==> src/rtl/sram_axi_bridge_pkg.sv <==
// Shared constants, FSM encoding and small helpers for the SRAM-to-AXI bridge.
package sram_axi_bridge_pkg;

    localparam logic [2:0] AXI_SIZE_8B    = 3'b011;
    localparam logic [1:0] AXI_BURST_INCR = 2'b01;
    localparam logic [1:0] AXI_RESP_OKAY  = 2'b00;
    localparam logic [7:0] AXI_LEN_1BEAT  = 8'h00;

    typedef enum logic [2:0] {
        ST_IDLE  = 3'd0,
        ST_RD_A  = 3'd1,
        ST_RD_D  = 3'd2,
        ST_WR_AW = 3'd3,
        ST_WR_B  = 3'd4,
        ST_DONE  = 3'd5
    } state_e;

    // A data request with any byte strobe set is a store.
    function automatic logic is_store(input logic [7:0] we);
        return |we;
    endfunction

endpackage

==> src/rtl/sram_axi_bridge_if.sv <==
// Single-beat AXI4 master/slave bundle used between the bridge and the bus.
interface sram_axi_bridge_if #(
    parameter int ADDR_W = 64,
    parameter int DATA_W = 64,
    parameter int ID_W   = 4
);
    logic                  arvalid;
    logic [ADDR_W-1:0]     araddr;
    logic [ID_W-1:0]       arid;
    logic [7:0]            arlen;
    logic [2:0]            arsize;
    logic [1:0]            arburst;
    logic                  arready;

    logic [DATA_W-1:0]     rdata;
    logic [ID_W-1:0]       rid;
    logic [1:0]            rresp;
    logic                  rlast;
    logic                  rvalid;
    logic                  rready;

    logic                  awvalid;
    logic [ADDR_W-1:0]     awaddr;
    logic [ID_W-1:0]       awid;
    logic [7:0]            awlen;
    logic [2:0]            awsize;
    logic [1:0]            awburst;
    logic                  awready;

    logic                  wvalid;
    logic [DATA_W-1:0]     wdata;
    logic [DATA_W/8-1:0]   wstrb;
    logic                  wlast;
    logic                  wready;

    logic                  bvalid;
    logic [ID_W-1:0]       bid;
    logic [1:0]            bresp;
    logic                  bready;

    modport master (
        output arvalid, araddr, arid, arlen, arsize, arburst, input arready,
        input  rdata, rid, rresp, rlast, rvalid, output rready,
        output awvalid, awaddr, awid, awlen, awsize, awburst, input awready,
        output wvalid, wdata, wstrb, wlast, input wready,
        input  bvalid, bid, bresp, output bready
    );

    modport slave (
        input  arvalid, araddr, arid, arlen, arsize, arburst, output arready,
        output rdata, rid, rresp, rlast, rvalid, input rready,
        input  awvalid, awaddr, awid, awlen, awsize, awburst, output awready,
        input  wvalid, wdata, wstrb, wlast, output wready,
        output bvalid, bid, bresp, input bready
    );

endinterface

==> src/rtl/sram_axi_bridge_wjoin.sv <==
// Runs the AW and W handshakes of one store in parallel; each valid drops on
// its own ready and both_ok_o flags the cycle in which the second one lands.
module sram_axi_wjoin (
    input  logic clk,
    input  logic rst_n,
    input  logic active_i,
    input  logic awready_i,
    input  logic wready_i,
    output logic awvalid_o,
    output logic wvalid_o,
    output logic both_ok_o
);

    logic aw_ok_q, aw_ok_d;
    logic w_ok_q,  w_ok_d;
    logic aw_fire_s, w_fire_s;

    assign awvalid_o = active_i & ~aw_ok_q;
    assign wvalid_o  = active_i & ~w_ok_q;
    assign aw_fire_s = awvalid_o & awready_i;
    assign w_fire_s  = wvalid_o & wready_i;
    assign both_ok_o = active_i & (aw_ok_q | aw_fire_s) & (w_ok_q | w_fire_s);

    // Remember which half was accepted; clear once the pair is complete.
    always_comb begin
        aw_ok_d = aw_ok_q;
        w_ok_d  = w_ok_q;
        if (!active_i || both_ok_o) begin
            aw_ok_d = 1'b0;
            w_ok_d  = 1'b0;
        end else begin
            aw_ok_d = aw_ok_q | aw_fire_s;
            w_ok_d  = w_ok_q | w_fire_s;
        end
    end

    // Acceptance flag registers.
    always_ff @(posedge clk) begin
        if (!rst_n) begin
            aw_ok_q <= 1'b0;
            w_ok_q  <= 1'b0;
        end else begin
            aw_ok_q <= aw_ok_d;
            w_ok_q  <= w_ok_d;
        end
    end

endmodule

==> src/rtl/sram_axi_bridge.sv <==
// Serialises the core's fetch and data SRAM ports onto one single-beat AXI4
// master with one transaction in flight, holding the pipeline until both
// enabled requests are serviced, then releasing it for one cycle.
module sram_axi_bridge
    import sram_axi_bridge_pkg::*;
#(
    parameter int ADDR_W  = 64,
    parameter int DATA_W  = 64,
    parameter int ID_W    = 4,
    parameter int INST_ID = 0,
    parameter int DATA_ID = 1
) (
    input  logic              clk,
    input  logic              rst_n,
    input  logic              inst_sram_en,
    input  logic [7:0]        inst_sram_we,
    input  logic [ADDR_W-1:0] inst_sram_addr,
    input  logic [DATA_W-1:0] inst_sram_wdata,
    output logic [DATA_W-1:0] inst_sram_rdata,
    input  logic              data_sram_en,
    input  logic [7:0]        data_sram_we,
    input  logic [ADDR_W-1:0] data_sram_addr,
    input  logic [DATA_W-1:0] data_sram_wdata,
    output logic [DATA_W-1:0] data_sram_rdata,
    output logic              stallreq_axi,
    output logic              axi_err,
    sram_axi_bridge_if.master m_axi
);

    localparam logic [ID_W-1:0] INST_ID_L = ID_W'(INST_ID);
    localparam logic [ID_W-1:0] DATA_ID_L = ID_W'(DATA_ID);

    state_e              state_q, state_d;
    logic [ADDR_W-1:0]   addr_q, addr_d;
    logic [ID_W-1:0]     id_q, id_d;
    logic [DATA_W-1:0]   wdata_q, wdata_d;
    logic [7:0]          wstrb_q, wstrb_d;
    logic [DATA_W-1:0]   i_buf_q, i_buf_d;
    logic [DATA_W-1:0]   d_buf_q, d_buf_d;
    logic                i_done_q, i_done_d;
    logic                d_done_q, d_done_d;
    logic                err_q, err_d;
    logic                both_ok_s;
    logic                unused_s;

    // Fetch write strobes/data and the tail/ID of responses carry no information here.
    assign unused_s = ^{inst_sram_we, inst_sram_wdata, m_axi.rlast, m_axi.bid};

    sram_axi_wjoin u_wjoin (
        .clk       (clk),
        .rst_n     (rst_n),
        .active_i  (state_q == ST_WR_AW),
        .awready_i (m_axi.awready),
        .wready_i  (m_axi.wready),
        .awvalid_o (m_axi.awvalid),
        .wvalid_o  (m_axi.wvalid),
        .both_ok_o (both_ok_s)
    );

    // Request fields come from registers so they stay stable even if en drops.
    assign m_axi.arvalid = (state_q == ST_RD_A);
    assign m_axi.araddr  = addr_q;
    assign m_axi.arid    = id_q;
    assign m_axi.arlen   = AXI_LEN_1BEAT;
    assign m_axi.arsize  = AXI_SIZE_8B;
    assign m_axi.arburst = AXI_BURST_INCR;
    assign m_axi.rready  = (state_q == ST_RD_D);
    assign m_axi.awaddr  = addr_q;
    assign m_axi.awid    = id_q;
    assign m_axi.awlen   = AXI_LEN_1BEAT;
    assign m_axi.awsize  = AXI_SIZE_8B;
    assign m_axi.awburst = AXI_BURST_INCR;
    assign m_axi.wdata   = wdata_q;
    assign m_axi.wstrb   = wstrb_q;
    assign m_axi.wlast   = 1'b1;
    assign m_axi.bready  = (state_q == ST_WR_B);

    // Combinational so the pipeline freezes in the very cycle a request appears.
    assign stallreq_axi    = (inst_sram_en | data_sram_en) & (state_q != ST_DONE);
    assign inst_sram_rdata = i_buf_q;
    assign data_sram_rdata = d_buf_q;
    assign axi_err         = err_q;

    // Next-state, request capture, response buffering and error detection.
    always_comb begin
        state_d  = state_q;
        addr_d   = addr_q;
        id_d     = id_q;
        wdata_d  = wdata_q;
        wstrb_d  = wstrb_q;
        i_buf_d  = i_buf_q;
        d_buf_d  = d_buf_q;
        i_done_d = i_done_q;
        d_done_d = d_done_q;
        err_d    = 1'b0;
        case (state_q)
            ST_IDLE: begin
                if (data_sram_en && !d_done_q) begin
                    addr_d  = data_sram_addr;
                    id_d    = DATA_ID_L;
                    wdata_d = data_sram_wdata;
                    wstrb_d = data_sram_we;
                    if (is_store(data_sram_we)) begin
                        state_d = ST_WR_AW;
                    end else begin
                        state_d = ST_RD_A;
                    end
                end else if (inst_sram_en && !i_done_q) begin
                    addr_d  = inst_sram_addr;
                    id_d    = INST_ID_L;
                    state_d = ST_RD_A;
                end else if (inst_sram_en || data_sram_en) begin
                    state_d = ST_DONE;
                end else begin
                    // Nothing requested: forget completions whose en went away.
                    i_done_d = 1'b0;
                    d_done_d = 1'b0;
                end
            end
            ST_RD_A: begin
                if (m_axi.arready) begin
                    state_d = ST_RD_D;
                end else begin
                    state_d = ST_RD_A;
                end
            end
            ST_RD_D: begin
                if (m_axi.rvalid && (m_axi.rid != id_q)) begin
                    // Stray beat: discard it and keep waiting for ours.
                    err_d = 1'b1;
                end else if (m_axi.rvalid) begin
                    err_d   = (m_axi.rresp != AXI_RESP_OKAY);
                    state_d = ST_IDLE;
                    if (m_axi.rid == DATA_ID_L) begin
                        d_buf_d  = m_axi.rdata;
                        d_done_d = 1'b1;
                    end else begin
                        i_buf_d  = m_axi.rdata;
                        i_done_d = 1'b1;
                    end
                end else begin
                    state_d = ST_RD_D;
                end
            end
            ST_WR_AW: begin
                if (both_ok_s) begin
                    state_d = ST_WR_B;
                end else begin
                    state_d = ST_WR_AW;
                end
            end
            ST_WR_B: begin
                if (m_axi.bvalid) begin
                    err_d    = (m_axi.bresp != AXI_RESP_OKAY);
                    d_done_d = 1'b1;
                    state_d  = ST_IDLE;
                end else begin
                    state_d = ST_WR_B;
                end
            end
            ST_DONE: begin
                i_done_d = 1'b0;
                d_done_d = 1'b0;
                state_d  = ST_IDLE;
            end
            default: begin
                state_d = ST_IDLE;
            end
        endcase
    end

    // State and datapath registers.
    always_ff @(posedge clk) begin
        if (!rst_n) begin
            state_q  <= ST_IDLE;
            addr_q   <= '0;
            id_q     <= '0;
            wdata_q  <= '0;
            wstrb_q  <= 8'h00;
            i_buf_q  <= '0;
            d_buf_q  <= '0;
            i_done_q <= 1'b0;
            d_done_q <= 1'b0;
            err_q    <= 1'b0;
        end else begin
            state_q  <= state_d;
            addr_q   <= addr_d;
            id_q     <= id_d;
            wdata_q  <= wdata_d;
            wstrb_q  <= wstrb_d;
            i_buf_q  <= i_buf_d;
            d_buf_q  <= d_buf_d;
            i_done_q <= i_done_d;
            d_done_q <= d_done_d;
            err_q    <= err_d;
        end
    end

endmodule

==> src/flat_wrapper.sv <==
// flat-port wrapper written by rule: the top's interface ports become plain ports
module sram_axi_bridge_flat import sram_axi_bridge_pkg::*;
#(
    parameter int ADDR_W  = 64,
    parameter int DATA_W  = 64,
    parameter int ID_W    = 4,
    parameter int INST_ID = 0,
    parameter int DATA_ID = 1
)
  (clk, rst_n, inst_sram_en, inst_sram_we, inst_sram_addr, inst_sram_wdata, inst_sram_rdata, data_sram_en, data_sram_we, data_sram_addr, data_sram_wdata, data_sram_rdata, stallreq_axi, axi_err, m_axi_arvalid, m_axi_araddr, m_axi_arid, m_axi_arlen, m_axi_arsize, m_axi_arburst, m_axi_arready, m_axi_rdata, m_axi_rid, m_axi_rresp, m_axi_rlast, m_axi_rvalid, m_axi_rready, m_axi_awvalid, m_axi_awaddr, m_axi_awid, m_axi_awlen, m_axi_awsize, m_axi_awburst, m_axi_awready, m_axi_wvalid, m_axi_wdata, m_axi_wstrb, m_axi_wlast, m_axi_wready, m_axi_bvalid, m_axi_bid, m_axi_bresp, m_axi_bready);
  sram_axi_bridge_if #(.ADDR_W(ADDR_W), .DATA_W(DATA_W), .ID_W(ID_W)) m_axi_i ();
  input  logic clk;
  input  logic rst_n;
  input  logic inst_sram_en;
  input  logic [7:0] inst_sram_we;
  input  logic [ADDR_W-1:0] inst_sram_addr;
  input  logic [DATA_W-1:0] inst_sram_wdata;
  output logic [DATA_W-1:0] inst_sram_rdata;
  input  logic data_sram_en;
  input  logic [7:0] data_sram_we;
  input  logic [ADDR_W-1:0] data_sram_addr;
  input  logic [DATA_W-1:0] data_sram_wdata;
  output logic [DATA_W-1:0] data_sram_rdata;
  output logic stallreq_axi;
  output logic axi_err;
  output wire logic [$bits(m_axi_i.arvalid)-1:0] m_axi_arvalid;
  output wire logic [$bits(m_axi_i.araddr)-1:0] m_axi_araddr;
  output wire logic [$bits(m_axi_i.arid)-1:0] m_axi_arid;
  output wire logic [$bits(m_axi_i.arlen)-1:0] m_axi_arlen;
  output wire logic [$bits(m_axi_i.arsize)-1:0] m_axi_arsize;
  output wire logic [$bits(m_axi_i.arburst)-1:0] m_axi_arburst;
  input wire logic [$bits(m_axi_i.arready)-1:0] m_axi_arready;
  input wire logic [$bits(m_axi_i.rdata)-1:0] m_axi_rdata;
  input wire logic [$bits(m_axi_i.rid)-1:0] m_axi_rid;
  input wire logic [$bits(m_axi_i.rresp)-1:0] m_axi_rresp;
  input wire logic [$bits(m_axi_i.rlast)-1:0] m_axi_rlast;
  input wire logic [$bits(m_axi_i.rvalid)-1:0] m_axi_rvalid;
  output wire logic [$bits(m_axi_i.rready)-1:0] m_axi_rready;
  output wire logic [$bits(m_axi_i.awvalid)-1:0] m_axi_awvalid;
  output wire logic [$bits(m_axi_i.awaddr)-1:0] m_axi_awaddr;
  output wire logic [$bits(m_axi_i.awid)-1:0] m_axi_awid;
  output wire logic [$bits(m_axi_i.awlen)-1:0] m_axi_awlen;
  output wire logic [$bits(m_axi_i.awsize)-1:0] m_axi_awsize;
  output wire logic [$bits(m_axi_i.awburst)-1:0] m_axi_awburst;
  input wire logic [$bits(m_axi_i.awready)-1:0] m_axi_awready;
  output wire logic [$bits(m_axi_i.wvalid)-1:0] m_axi_wvalid;
  output wire logic [$bits(m_axi_i.wdata)-1:0] m_axi_wdata;
  output wire logic [$bits(m_axi_i.wstrb)-1:0] m_axi_wstrb;
  output wire logic [$bits(m_axi_i.wlast)-1:0] m_axi_wlast;
  input wire logic [$bits(m_axi_i.wready)-1:0] m_axi_wready;
  input wire logic [$bits(m_axi_i.bvalid)-1:0] m_axi_bvalid;
  input wire logic [$bits(m_axi_i.bid)-1:0] m_axi_bid;
  input wire logic [$bits(m_axi_i.bresp)-1:0] m_axi_bresp;
  output wire logic [$bits(m_axi_i.bready)-1:0] m_axi_bready;
  assign m_axi_arvalid = m_axi_i.arvalid;
  assign m_axi_araddr = m_axi_i.araddr;
  assign m_axi_arid = m_axi_i.arid;
  assign m_axi_arlen = m_axi_i.arlen;
  assign m_axi_arsize = m_axi_i.arsize;
  assign m_axi_arburst = m_axi_i.arburst;
  assign m_axi_i.arready = m_axi_arready;
  assign m_axi_i.rdata = m_axi_rdata;
  assign m_axi_i.rid = m_axi_rid;
  assign m_axi_i.rresp = m_axi_rresp;
  assign m_axi_i.rlast = m_axi_rlast;
  assign m_axi_i.rvalid = m_axi_rvalid;
  assign m_axi_rready = m_axi_i.rready;
  assign m_axi_awvalid = m_axi_i.awvalid;
  assign m_axi_awaddr = m_axi_i.awaddr;
  assign m_axi_awid = m_axi_i.awid;
  assign m_axi_awlen = m_axi_i.awlen;
  assign m_axi_awsize = m_axi_i.awsize;
  assign m_axi_awburst = m_axi_i.awburst;
  assign m_axi_i.awready = m_axi_awready;
  assign m_axi_wvalid = m_axi_i.wvalid;
  assign m_axi_wdata = m_axi_i.wdata;
  assign m_axi_wstrb = m_axi_i.wstrb;
  assign m_axi_wlast = m_axi_i.wlast;
  assign m_axi_i.wready = m_axi_wready;
  assign m_axi_i.bvalid = m_axi_bvalid;
  assign m_axi_i.bid = m_axi_bid;
  assign m_axi_i.bresp = m_axi_bresp;
  assign m_axi_bready = m_axi_i.bready;
  sram_axi_bridge #(.ADDR_W(ADDR_W), .DATA_W(DATA_W), .ID_W(ID_W), .INST_ID(INST_ID), .DATA_ID(DATA_ID)) u_core (.clk(clk), .rst_n(rst_n), .inst_sram_en(inst_sram_en), .inst_sram_we(inst_sram_we), .inst_sram_addr(inst_sram_addr), .inst_sram_wdata(inst_sram_wdata), .inst_sram_rdata(inst_sram_rdata), .data_sram_en(data_sram_en), .data_sram_we(data_sram_we), .data_sram_addr(data_sram_addr), .data_sram_wdata(data_sram_wdata), .data_sram_rdata(data_sram_rdata), .stallreq_axi(stallreq_axi), .axi_err(axi_err), .m_axi(m_axi_i));
endmodule
==> config.mk <==
export PLATFORM = ihp-sg13g2
export DESIGN_NAME = sram_axi_bridge_flat
export DESIGN_NICKNAME = d
export VERILOG_FILES = /design/src/rtl/sram_axi_bridge_pkg.sv /design/src/rtl/sram_axi_bridge_if.sv /design/src/rtl/sram_axi_bridge_wjoin.sv /design/src/rtl/sram_axi_bridge.sv /design/src/flat_wrapper.sv
export SDC_FILE = /design/constraint.sdc
export NUM_CORES = 1
export LEC_CHECK = 0
export CELL_PAD_IN_SITES_DETAIL_PLACEMENT = 1
export CELL_PAD_IN_SITES_GLOBAL_PLACEMENT = 1
export CORE_MARGIN = 20
export CORE_UTILIZATION = 44
export CTS_BUF_LIST = sg13g2_buf_16
export DETAILED_ROUTE_END_ITERATION = 12
export DONT_BUFFER_PORTS = 1
export PLACE_DENSITY = 0.82
export RECOVER_POWER = 100
export SKIP_CTS_REPAIR_TIMING = 1
export SKIP_LAST_GASP = 1
export SLEW_MARGIN = 10
export SYNTH_ARGS = -nofsm -noshare
export SYNTH_HDL_FRONTEND = slang
export SYNTH_SLANG_ARGS = --single-unit
==> constraint.sdc <==
create_clock -name clk -period 1.2 [get_ports clk]
set_input_delay 0 -clock clk [delete_from_list [all_inputs] [get_ports clk]]
set_output_delay 0 -clock clk [all_outputs]
set_load 0.01 [all_outputs]
### Word-level counts from Yosys, hierarchy flattened

Index checks and enable logic that the tools add are counted.

* equal/unequal tests: 17
* mux-type cells: 30
* bitwise operators: 15
* reductions and logical operators: 23

Operators by type and width (count)
* 64-bit 2-to-1 mux: 2
* 3-bit 2-to-1 mux: 6
* 3-bit one-hot mux with 5 select lines: 1
* 2-bit inequality test (second input constant): 7
* 1-bit 2-to-1 mux: 13
* 4-bit 2-to-1 mux: 2
* 4-bit AND reduction: 2
* 8-bit AND reduction: 1
* 8-bit OR reduction: 1
* 1-bit AND: 7
* 7-bit AND reduction: 1
* 3-bit by 2-bit == test with 1-bit output (second input constant): 2
* 3-bit == test (second input constant): 2
* 2-bit 2-to-1 mux: 3
* 2-bit AND reduction: 3
* 2-bit nonzero test: 3
* 1-bit NOT: 5
* 4-bit by 1-bit == test with 1-bit output (second input constant): 1
* 4-bit by 1-bit inequality test with 1-bit output (second input constant): 1
* 4-bit inequality test: 1
* 1-bit one-hot mux with 4 select lines: 1
* 4-bit nonzero test: 1
* 3-bit by 1-bit == test with 1-bit output (second input constant): 1
* 1-bit logical AND: 3
* other kinds (10): 15

* flip-flop bits (word level): 276
* bits of input ports: 358
* logic and storage cells: 97

### Depth between registers and ports, before layout

Gate-level depths: netlist (run 1).

* depth after elaboration: 8
* mapped depth: 11

### By module

From an unflattened synthesis (run 1), not the netlist that was laid out.

* cell total of the unflattened synthesis: 1409
* area total of the unflattened synthesis: 23496.4 sq um

Modules (own cells, without submodules)
* sram_axi_bridge: times used 1, cells an instance 1397, area an instance 23289.6 sq um, seq. area each 13276.0 sq um
* sram_axi_wjoin: times used 1, cells an instance 12, area an instance 206.8 sq um, seq. area each 98.0 sq um

### Least setup slack after synthesis (run 1)

No wires, ideal clock.

* path kind: reg2reg
* start: register u_core.state_q[2]
* end: register u_core.d_buf_q[22] (netlist: u_core.data_sram_rdata[22])
* setup time: 0.131 ns
* arrival: 1.150 ns
* required time: 1.069 ns
* slack: -0.081 ns
* cell stages (with the launch flop): 10
* buffers on the path: 4
* clock period less this slack: 1.281 ns
* cells stage by stage: dfrbpq_1 buf_16 or2_1 buf_4 or2_2 nor3_2 buf_16 buf_8 nand2b_1 a21oi_2

* word-level cells in the longest chain between the ends: 2

RTL lines
* from (decl): line sram_axi_bridge.sv:33 `state_e state_q, state_d;`
* from (signal assigned): line sram_axi_bridge.sv:186 `state_q <= state_d;`
* 3-bit by 2-bit == test with 1-bit output: line sram_axi_bridge.sv:96 `case (state_q)`
* 4-bit AND reduction (no line)
* to (signal assigned): line sram_axi_bridge.sv:192 `d_buf_q <= d_buf_d;`
* to (decl): line sram_axi_bridge.sv:39 `logic [DATA_W-1:0] d_buf_q, d_buf_d;`

Every way passes these cells.
A chain may end at the register's enable or synchronous reset.

### Worst setup path in the final report (run 1)

* start: register u_core.state_q[0]
* end: register u_core.i_buf_q[39] (netlist: u_core.inst_sram_rdata[39])

* word-level cells in the longest chain between the ends: 2

RTL lines
* 3-bit by 2-bit == test with 1-bit output: line sram_axi_bridge.sv:96
* 4-bit AND reduction (no line)
* to (signal assigned): line sram_axi_bridge.sv:191 `i_buf_q <= i_buf_d;`
* to (decl): line sram_axi_bridge.sv:38 `logic [DATA_W-1:0] i_buf_q, i_buf_d;`

Every way passes these cells.

==> flow_metrics.tcl, run 1 <==
set metrics [dict create \
    grt_pass1_vias 9948 \
    final_cell_mix "tiehi (280), dlygate4sd3_1 (269), dfrbpq_1 (269), mux2_1 (200), and2_1 (138)" \
    clk_latency_ns 0.27 \
    r2r_setup_slack_ns -0.14 \
    drt_pass1_iterations 5 \
    die_w_um 278 \
    critical-path-slowest-cell "nand4_1" \
    grt_max_degree 140 \
    area_growth_pct 38.8 \
    ioPinCount 728 \
    rsz0062_at_grt "yes" \
    synthTopCellsByArea "dfrbpq_1 (54%), mux2_1 (15%), and2_1 (5.1%)" \
    rr_startpoint "u_core.state_q[0]" \
    worst_path_largest_cell_delay_ns 0.20 \
    std_cell_rows 62 \
    clkPwrFrac 0.273 \
    vias 11900 \
    worst_slew_pin_slew_ns 0.502 \
    yosys.area.top_type "dfrbpq_1" \
    drv_cap 0 \
    htreeDepth 3 \
    cts.clk_slew.worst_paths_ns 0.03 \
    cp-start-kind "flop" \
    antenna_left 0 \
    finalHoldViolations 111 \
    fmax_mhz 748 \
    die_h_um 278 \
    violations "negative hold slack, max-fanout violations, negative setup slack" \
    clockRootBuffer "buf_16" \
    maxSlewViolCount 0 \
    antenna_found_initial 1 \
    fin_skew_ns 0.0109 \
    min_period_ns 1.34 \
    vdd.ir_drop.worst_mv 21.6 \
    synthDistinctLibCells 32 \
    busiest_layer "Metal2" \
    die_area_um2 77300 \
    final_nets 2241 \
    cp_common_cell "buf_16" \
    core_area_um2 55700 \
    drive_above_1_share 0.125 \
    setup_slack_ns -0.136 \
    initial_utilization 0.448 \
    post-route-drc-count 0 \
    power_switching_mw 8.64 \
    diodes 0 \
    p_comb_frac 0.242 \
    synth_mux_area_frac 0.146 \
    power_density_nw_per_um2 970 \
    final.period_utilization 1.11 \
    synth_top_cell_area_share 0.536 \
    required_ns 1.33 \
    metal4_wirelength_mm 3.37 \
    synth-simple-area-share 0.152 \
    netlist_area_um2 24900 \
    vias_per_cell 6.31 \
    slew_headroom 0.800 \
    clock_tree.buffer_depth 3 \
    hold_ws_ns -0.119 \
    cts_num_sinks 273 \
    regToRegEndpoint "u_core.inst_sram_rdata[39]" \
    cts_tree "done" \
    hp-start "rst_n" \
    synth_comb_area_leader "simple AND/OR/NAND/NOR gates" \
    p_seq_frac 0.485 \
    swShare 0.257 \
    drt-metal2-wl_mm 48.8 \
    crit_chain "or2_2 > nor2_2 > nand4_1 > buf_8 > buf_16 > buf_16 > mux2_1 > and2_1" \
    min_path_type "in2reg" \
    final_common_cell "tiehi" \
    wl_per_cell_um 46.3 \
    cp.arrival_ns 1.46 \
    grt_overflow_total 0 \
    wl_metal3_mm 35.2 \
    ys_seq_elements 273 \
    grt_first_pass_wirelength_mm 90.5 \
    reg2reg_depth 8 \
    grt_usage 0.106 \
    avgSynthCellArea_um2 19.7 \
    outcome "complete, but fails checks" \
    internal_power_mw 24.9 \
    min_to "u_core.m_axi.wstrb[5]" \
    dpl.hpwl_mm 52.6 \
    fanout_violations 1 \
    critPathKind "reg2reg" \
    whs_path_depth 1 \
    wl_mm 87.4 \
    port_buffers 0 \
    place_congestion 0.631 \
    synth_xor_area_frac 0.00116 \
    yosysWarnings 1 \
    nWellTaps 0 \
    setup_viol 195 \
    synth_compound_area_frac 0.0602 \
    grt_util_metal4 0.00201 \
    synth_cells 1267 \
    grt_util_metal3 0.167 \
    crit_fanout 7 \
    p_leak_nw 1450 \
    end_kind "flop" \
    drt_iter0_markers 791 \
    synth-seq-area-share 0.536 \
    crit_start "u_core.state_q[0]" \
    cts_inserted_buffers 44 \
    power_mw 33.6 \
    groute.layer.metal2.usage 0.264 \
]
-- worst max-delay path, delay by kind of cell (launching register included) --
kind          cells  cell delay [ns]
mux               1             0.13
buf+inv           3             0.33
flops             1             0.18
simple gates      4             0.57
-- metal layers --
layer | share of wire | vias up
Metal3 | 0.40 | 450
Metal2 | 0.56 | 6191
Metal5 | 0.00043 | -
Metal4 | 0.039 | 2
Metal1 | - | 5277
-- metrics by stage --
| stage | TNS [ns] | cells | setup slack (ns) | area [um2] | utilization |
|---|---|---|---|---|---|
| 2_1_floorplan | -6.31 | 1571 | -0.0512 | 27200 | - |
| 3_3_place_gp | -6.20 | 1536 | -0.108 | 26800 | 0.481 |
| 3_5_place_dp | -11.88 | 1536 | -0.135 | 26800 | 0.481 |
| 4_1_cts | -15.43 | 1587 | -0.161 | 29000 | 0.522 |
| 5_1_grt | -28.18 | 1888 | -0.215 | 34600 | 0.621 |
| 6_report | -10.24 | 1888 | -0.136 | 34600 | 0.621 |
-- sequential cells by signal, indices dropped and copies added, names as in the netlist --
signal,flops
u_core.u_wjoin.aw_ok_q,1
u_core.m_axi.arid,1
u_core.inst_sram_rdata,64
u_core.data_sram_rdata,64
u_core.u_wjoin.w_ok_q,1
u_core.i_done_q,1
u_core.axi_err,1
u_core.state_q,3
u_core.m_axi.wstrb,8
u_core.d_done_q,1
u_core.m_axi.araddr,64
u_core.m_axi.wdata,64
-- cell type report --
type	instances	area, um2
clock buffer	50	2270
clock inverter	1	5.44
fill	3214	21100
inverter	6	34.5
multi-input combinational	794	9130
sequential	273	13400
tie	306	2220
timing repair buffer	458	7560
-- cells in the mapped netlist --
cell type / instances
buf_2: 22
nand3_1: 4
buf_16: 27
buf_8: 5
inv_1: 5
mux2_1: 200
xnor2_1: 2
inv_2: 1
nor3_1: 68
nand4_1: 1
tielo: 1
nand2b_1: 66
nor3_2: 2
buf_4: 3
tiehi: 1
dfrbpq_1: 273
nor2_1: 78
nand2_1: 72
and2_1: 139
nor2b_1: 4
a21oi_2: 25
a221oi_1: 2
nor2_2: 2
a22oi_1: 2
or2_1: 4
and3_1: 1
a21oi_1: 110
nor4_1: 2
or2_2: 1
buf_1: 135
o21ai_1: 7
a21o_1: 2
-- worst max path at each step --
stage                                  to  slack [ns]  depth (start not counted)
2_1_floorplan      u_core.m_axi.wdata[12]       -0.05                         11
3_3_place_gp   u_core.inst_sram_rdata[46]       -0.11                          8
3_5_place_dp   u_core.inst_sram_rdata[28]       -0.14                          8
4_1_cts        u_core.inst_sram_rdata[20]       -0.16                          8
5_1_grt        u_core.inst_sram_rdata[39]       -0.21                          8
6_report       u_core.inst_sram_rdata[39]       -0.14                          8
-- power by group through the flow --
stage	combinational [mW]	sequential (mW)	clock (mW)
2_1_floorplan	5.04	15.4	0
3_3_place_gp	5.28	16.2	0
3_5_place_dp	5.49	16.3	0
4_1_cts	5.53	16.2	9.04
5_1_grt	8.54	16.4	9.51
6_report	8.11	16.3	9.18
-- kinds of logic (layout without fill, tap and decap cells) --
logic type                Yosys count  after routing
and+or+nand+nor                   444            444
DFF                               273            273
muxes                             200            200
buffers and inverters             198            515
AOI/OAI and AO/OA                 148            148
other                               2            306
xor gates and xnor gates            2              2
Power figures use the tool's default switching activity.
==> inputs of run 2 (changes only) <==
Settings changed: CORE_MARGIN 20 to 24.
==> run 2 against run 1 <==
Against the previous run:
- the flow still finishes with violations (negative hold slack, max-fanout violations, negative setup slack)
- first-iteration DRC count up 32%
- sequential power about the same
- worst hold slack better by 0.010 ns
- highest routed layer is now Metal4
==> flow_metrics.tcl, run 2 (synthesized netlist as in run 1, its figures left out) <==
set metrics [dict create \
    antenna_found_initial 0 \
    final_cell_mix "tiehi (280), dlygate4sd3_1 (270), dfrbpq_1 (270), mux2_1 (200), and2_1 (138)" \
    cts_num_sinks 273 \
    grt_usage 0.101 \
    area_growth_pct 40.2 \
    maxSlewViolCount 0 \
    vias 11900 \
    grt_pass1_vias 9835 \
    grt_max_degree 140 \
    post-route-drc-count 0 \
    cp-start-kind "flop" \
    die_h_um 286 \
    dp.cells 1536 \
    timing.setup.tns_ns -10.20 \
    cts_inserted_buffers 44 \
    vias_per_cell 6.30 \
    min_path_type "in2reg" \
    htreeDepth 3 \
    nWellTaps 0 \
    clockRootBuffer "buf_16" \
    die_w_um 286 \
    core_area_um2 55700 \
    worst_slew_pin_slew_ns 0.582 \
    clock_tree.buffer_depth 3 \
    cts.clk_slew.worst_paths_ns 0.03 \
    instances_no_fill 1881 \
    hp-start "rst_n" \
    outcome "complete, but fails checks" \
    port_buffers 0 \
    required_ns 1.30 \
    diodes 0 \
    setup_slack_ns -0.169 \
    ioPinCount 728 \
    cts_tree "done" \
    die_area_um2 81800 \
    slew_headroom 0.768 \
    rr_startpoint "u_core.state_q[0]" \
    min_to "u_core.m_axi.wstrb[2]" \
    place_congestion 0.657 \
    fmax_mhz 731 \
    critPathKind "reg2reg" \
    power_density_nw_per_um2 952 \
    grt_first_pass_wirelength_mm 90.6 \
    antenna_left 0 \
    clk_latency_ns 0.27 \
    final_common_cell "tiehi" \
    wl_mm 88.8 \
    drv_cap 0 \
    wl_per_cell_um 47.2 \
    p_leak_nw 1440 \
    rsz0062_at_grt "yes" \
    fin_skew_ns 0.00760 \
    min_period_ns 1.37 \
    fanout_violations 1 \
    std_cell_rows 62 \
    hold_ws_ns -0.109 \
    violations "negative hold slack, max-fanout violations, negative setup slack" \
    dpl.hpwl_mm 54.7 \
    crit_fanout 8 \
    end_kind "flop" \
    drt_pass1_iterations 5 \
    final.period_utilization 1.14 \
    grt_overflow_total 0 \
    reg2reg_depth 8 \
    final_nets 2234 \
    r2r_setup_slack_ns -0.17 \
    initial_utilization 0.448 \
    drive_above_1_share 0.127 \
    regToRegEndpoint "u_core.m_axi.araddr[49]" \
    vdd.ir_drop.worst_mv 22.9 \
    finalHoldViolations 103 \
    cp.arrival_ns 1.47 \
    drt_iter0_markers 1041 \
    whs_path_depth 1 \
    setup_viol 218 \
    post-place-ws_ns -0.154 \
]
==> run 2: worst max-delay path, stage by stage (launching register included) <==
cell,delay (ns)
dfrbpq_2,0.18
or2_1,0.13
buf_1,0.08
nor2_2,0.06
buf_4,0.14
buf_2,0.14
buf_4,0.15
a21oi_1,0.12
nor3_1,0.20
==> run 2: stage by stage <==
stage / hold WS [ns] / total power, mW / util / area (um2)
after global placement: 0.105 / 21.8 / 0.479 / 26700
after global routing: -0.0108 / 34.3 / 0.628 / 35000
final: -0.109 / 33.3 / 0.628 / 35000
after CTS: -0.205 / 31.0 / 0.520 / 29000
after floorplan: 0.0992 / 20.4 / - / 27200
after detailed placement: 0.110 / 22.0 / 0.479 / 26700
==> run 2: how the worst max path moves through the flow <==
| stage | slack [ns] | end | cells past startpoint | startpoint |
|---|---|---|---|---|
| floorplan | -0.05 | u_core.m_axi.wdata[12] | 11 | u_core.state_q[2] |
| global placement | -0.10 | u_core.m_axi.araddr[55] | 7 | u_core.state_q[2] |
| detailed placement | -0.15 | u_core.m_axi.araddr[10] | 7 | u_core.state_q[2] |
| CTS | -0.20 | u_core.m_axi.araddr[49] | 7 | u_core.state_q[2] |
| global route | -0.21 | u_core.m_axi.araddr[49] | 8 | u_core.state_q[0] |
| finish | -0.17 | u_core.m_axi.araddr[49] | 8 | u_core.state_q[0] |
==> run 2: power by group <==
| part | internal [mW] | total [mW] | switching, mW |
|---|---|---|---|
| Combinational | 4.27 | 7.87 | 3.60 |
| Sequential | 14.5 | 16.3 | 1.77 |
| Clock | 6.06 | 9.12 | 3.06 |
| Total | 24.9 | 33.3 | 8.43 |
==> run 2: area by class of cell <==
type | instances | area (um2)
fillers | 3170 | 20700
flip-flops and latches | 273 | 13400
multi-input cells | 794 | 9140
repair buffers | 451 | 7920
clock buffers | 50 | 2270
tie cells | 306 | 2220
inverters | 6 | 34.5
clock inverters | 1 | 5.44
==> run 2: metal layers <==
metal / track usage / vias to the layer above / routed length, um
Metal5: 0 / - / 0
Metal4: 0.00189 / 0 / 3230
Metal2: 0.253 / 6168 / 50000
Metal3: 0.159 / 403 / 35600
Metal1: - / 5281 / -
==> inputs of run 3 (changes only) <==
Settings changed: CORE_ASPECT_RATIO from default to 1.5.
==> run 3 against run 2 <==
Against the previous run:
- the run still ends with negative hold slack, max-fanout violations, negative setup slack unresolved
- count of clock-buffer cells in the layout stayed put
- design area is 0.15% higher
- worst hold slack worse by 0.051 ns
- sequential share of layout area is 0.056 points lower
- fmax is 2.2% higher
- global-route usage is 0.10 points lower
- via count is 0.48% lower
- combinational power is 2.9% lower
- critical path type unchanged
==> flow_metrics.tcl, run 3 (synthesized netlist as in run 1, its figures left out) <==
set metrics [dict create \
    required_ns 1.34 \
    post-route-drc-count 0 \
    nWellTaps 0 \
    outcome "complete, but fails checks" \
    htreeDepth 3 \
    maxSlewViolCount 0 \
    vias 11800 \
    cts.clk_slew.worst_paths_ns 0.03 \
    drive_above_1_share 0.140 \
    crit_fanout 7 \
    p_leak_nw 1440 \
    groute.layer.metal2.usage 0.234 \
    clock_tree.buffer_depth 3 \
    busiest_layer "Metal2" \
    antenna_found_initial 2 \
    core_area_um2 55700 \
    clockRootBuffer "buf_16" \
    cp-start-kind "flop" \
    cts_num_sinks 273 \
    rsz0062_at_grt "yes" \
    hp-start "rst_n" \
    slew_headroom 0.848 \
    drt_iter0_markers 862 \
    grt_util_metal4 0.00260 \
    place_congestion 0.669 \
    setup_slack_ns -0.139 \
    dp.cells 1535 \
    power_density_nw_per_um2 943 \
    fanout_violations 5 \
    fin_skew_ns 0.0112 \
    worst_slew_pin_slew_ns 0.381 \
    critPathKind "reg2reg" \
    die_area_um2 82300 \
    rr_startpoint "u_core.state_q[0]" \
    grt_pass1_vias 9902 \
    vias_per_cell 6.31 \
    finalHoldViolations 58 \
    antenna_left 0 \
    r2r_setup_slack_ns -0.14 \
    fillers 3159 \
    vdd.ir_drop.worst_mv 18.9 \
    area_growth_pct 40.4 \
    cts_inserted_buffers 44 \
    dpl.hpwl_mm 54.1 \
    port_buffers 0 \
    end_kind "flop" \
    std_cell_rows 76 \
    grt_usage 0.100 \
    violations "negative hold slack, max-fanout violations, negative setup slack" \
    drt_pass1_iterations 5 \
    die_h_um 340 \
    grt_overflow_total 0 \
    setup_viol 139 \
    die_w_um 242 \
    final.period_utilization 1.12 \
    cts_tree "done" \
    crit_start "u_core.state_q[0]" \
    timing.setup.tns_ns -5.41 \
    final_cell_mix "tiehi (280), dfrbpq_1 (270), dlygate4sd3_1 (260), mux2_1 (200), and2_1 (138)" \
    final_common_cell "tiehi" \
    drv_cap 0 \
    grt_max_degree 140 \
    hold_ws_ns -0.161 \
    ioPinCount 728 \
    min_path_type "in2reg" \
    wl_mm 89.0 \
    wl_per_cell_um 47.6 \
    clk_latency_ns 0.27 \
    cp.arrival_ns 1.48 \
    grt_util_metal3 0.170 \
    grt_first_pass_wirelength_mm 89.9 \
    final_nets 2221 \
    min_period_ns 1.34 \
    fmax_mhz 747 \
    initial_utilization 0.448 \
    instances_no_fill 1870 \
]
-- run 3: final cells by class --
cell class	instances	area, um2	area share
clock inverters	1	5.44	0.000155
flip-flops and latches	273	13400	0.382
clock buffers	50	2270	0.0648
multi-input cells	794	9240	0.264
diodes	2	10.9	0.000311
tie cells	306	2220	0.0634
repair buffers	438	7860	0.224
inverters	6	34.5	0.000985
-- run 3: final timing paths --
check	endpoint	depth (start not counted)
setup / recovery	u_core.inst_sram_rdata[36]	9
hold / removal	u_core.inst_sram_rdata[48]	1
setup reg to reg	u_core.inst_sram_rdata[36]	9
hold reg to reg	u_core.i_done_q	2
-- run 3: critical path, stage by stage, from the launching register on --
cell	delay, ns
dfrbpq_2	0.18
or2_1	0.15
buf_1	0.10
nor2_2	0.07
nand4_1	0.11
buf_4	0.13
buf_16	0.10
buf_16	0.08
mux2_1	0.17
and2_1	0.12
-- run 3: metal layers --
layer | up-vias | wire (um)
Metal3 | 437 | 39100
Metal5 | - | 59
Metal2 | 6094 | 46400
Metal1 | 5260 | -
Metal4 | 4 | 3410
-- run 3: where the power goes --
group / internal [mW] / switching (mW)
Sequential: 14.5 / 1.76
Clock: 6.06 / 3.04
Combinational: 4.01 / 3.63
Total: 24.6 / 8.43
-- run 3: stage by stage --
stage / hold WS (ns) / cell area (um2) / util / setup WS (ns) / power (mW)
2_1_floorplan: 0.0992 / 27200 / - / -0.0512 / 20.4
6_report: -0.161 / 35000 / 0.629 / -0.139 / 33.0
5_1_grt: -0.140 / 35000 / 0.629 / -0.192 / 34.0
4_1_cts: -0.216 / 28700 / 0.515 / -0.235 / 30.4
3_5_place_dp: 0.110 / 26400 / 0.475 / -0.202 / 21.5
3_3_place_gp: 0.102 / 26400 / 0.474 / -0.139 / 21.2
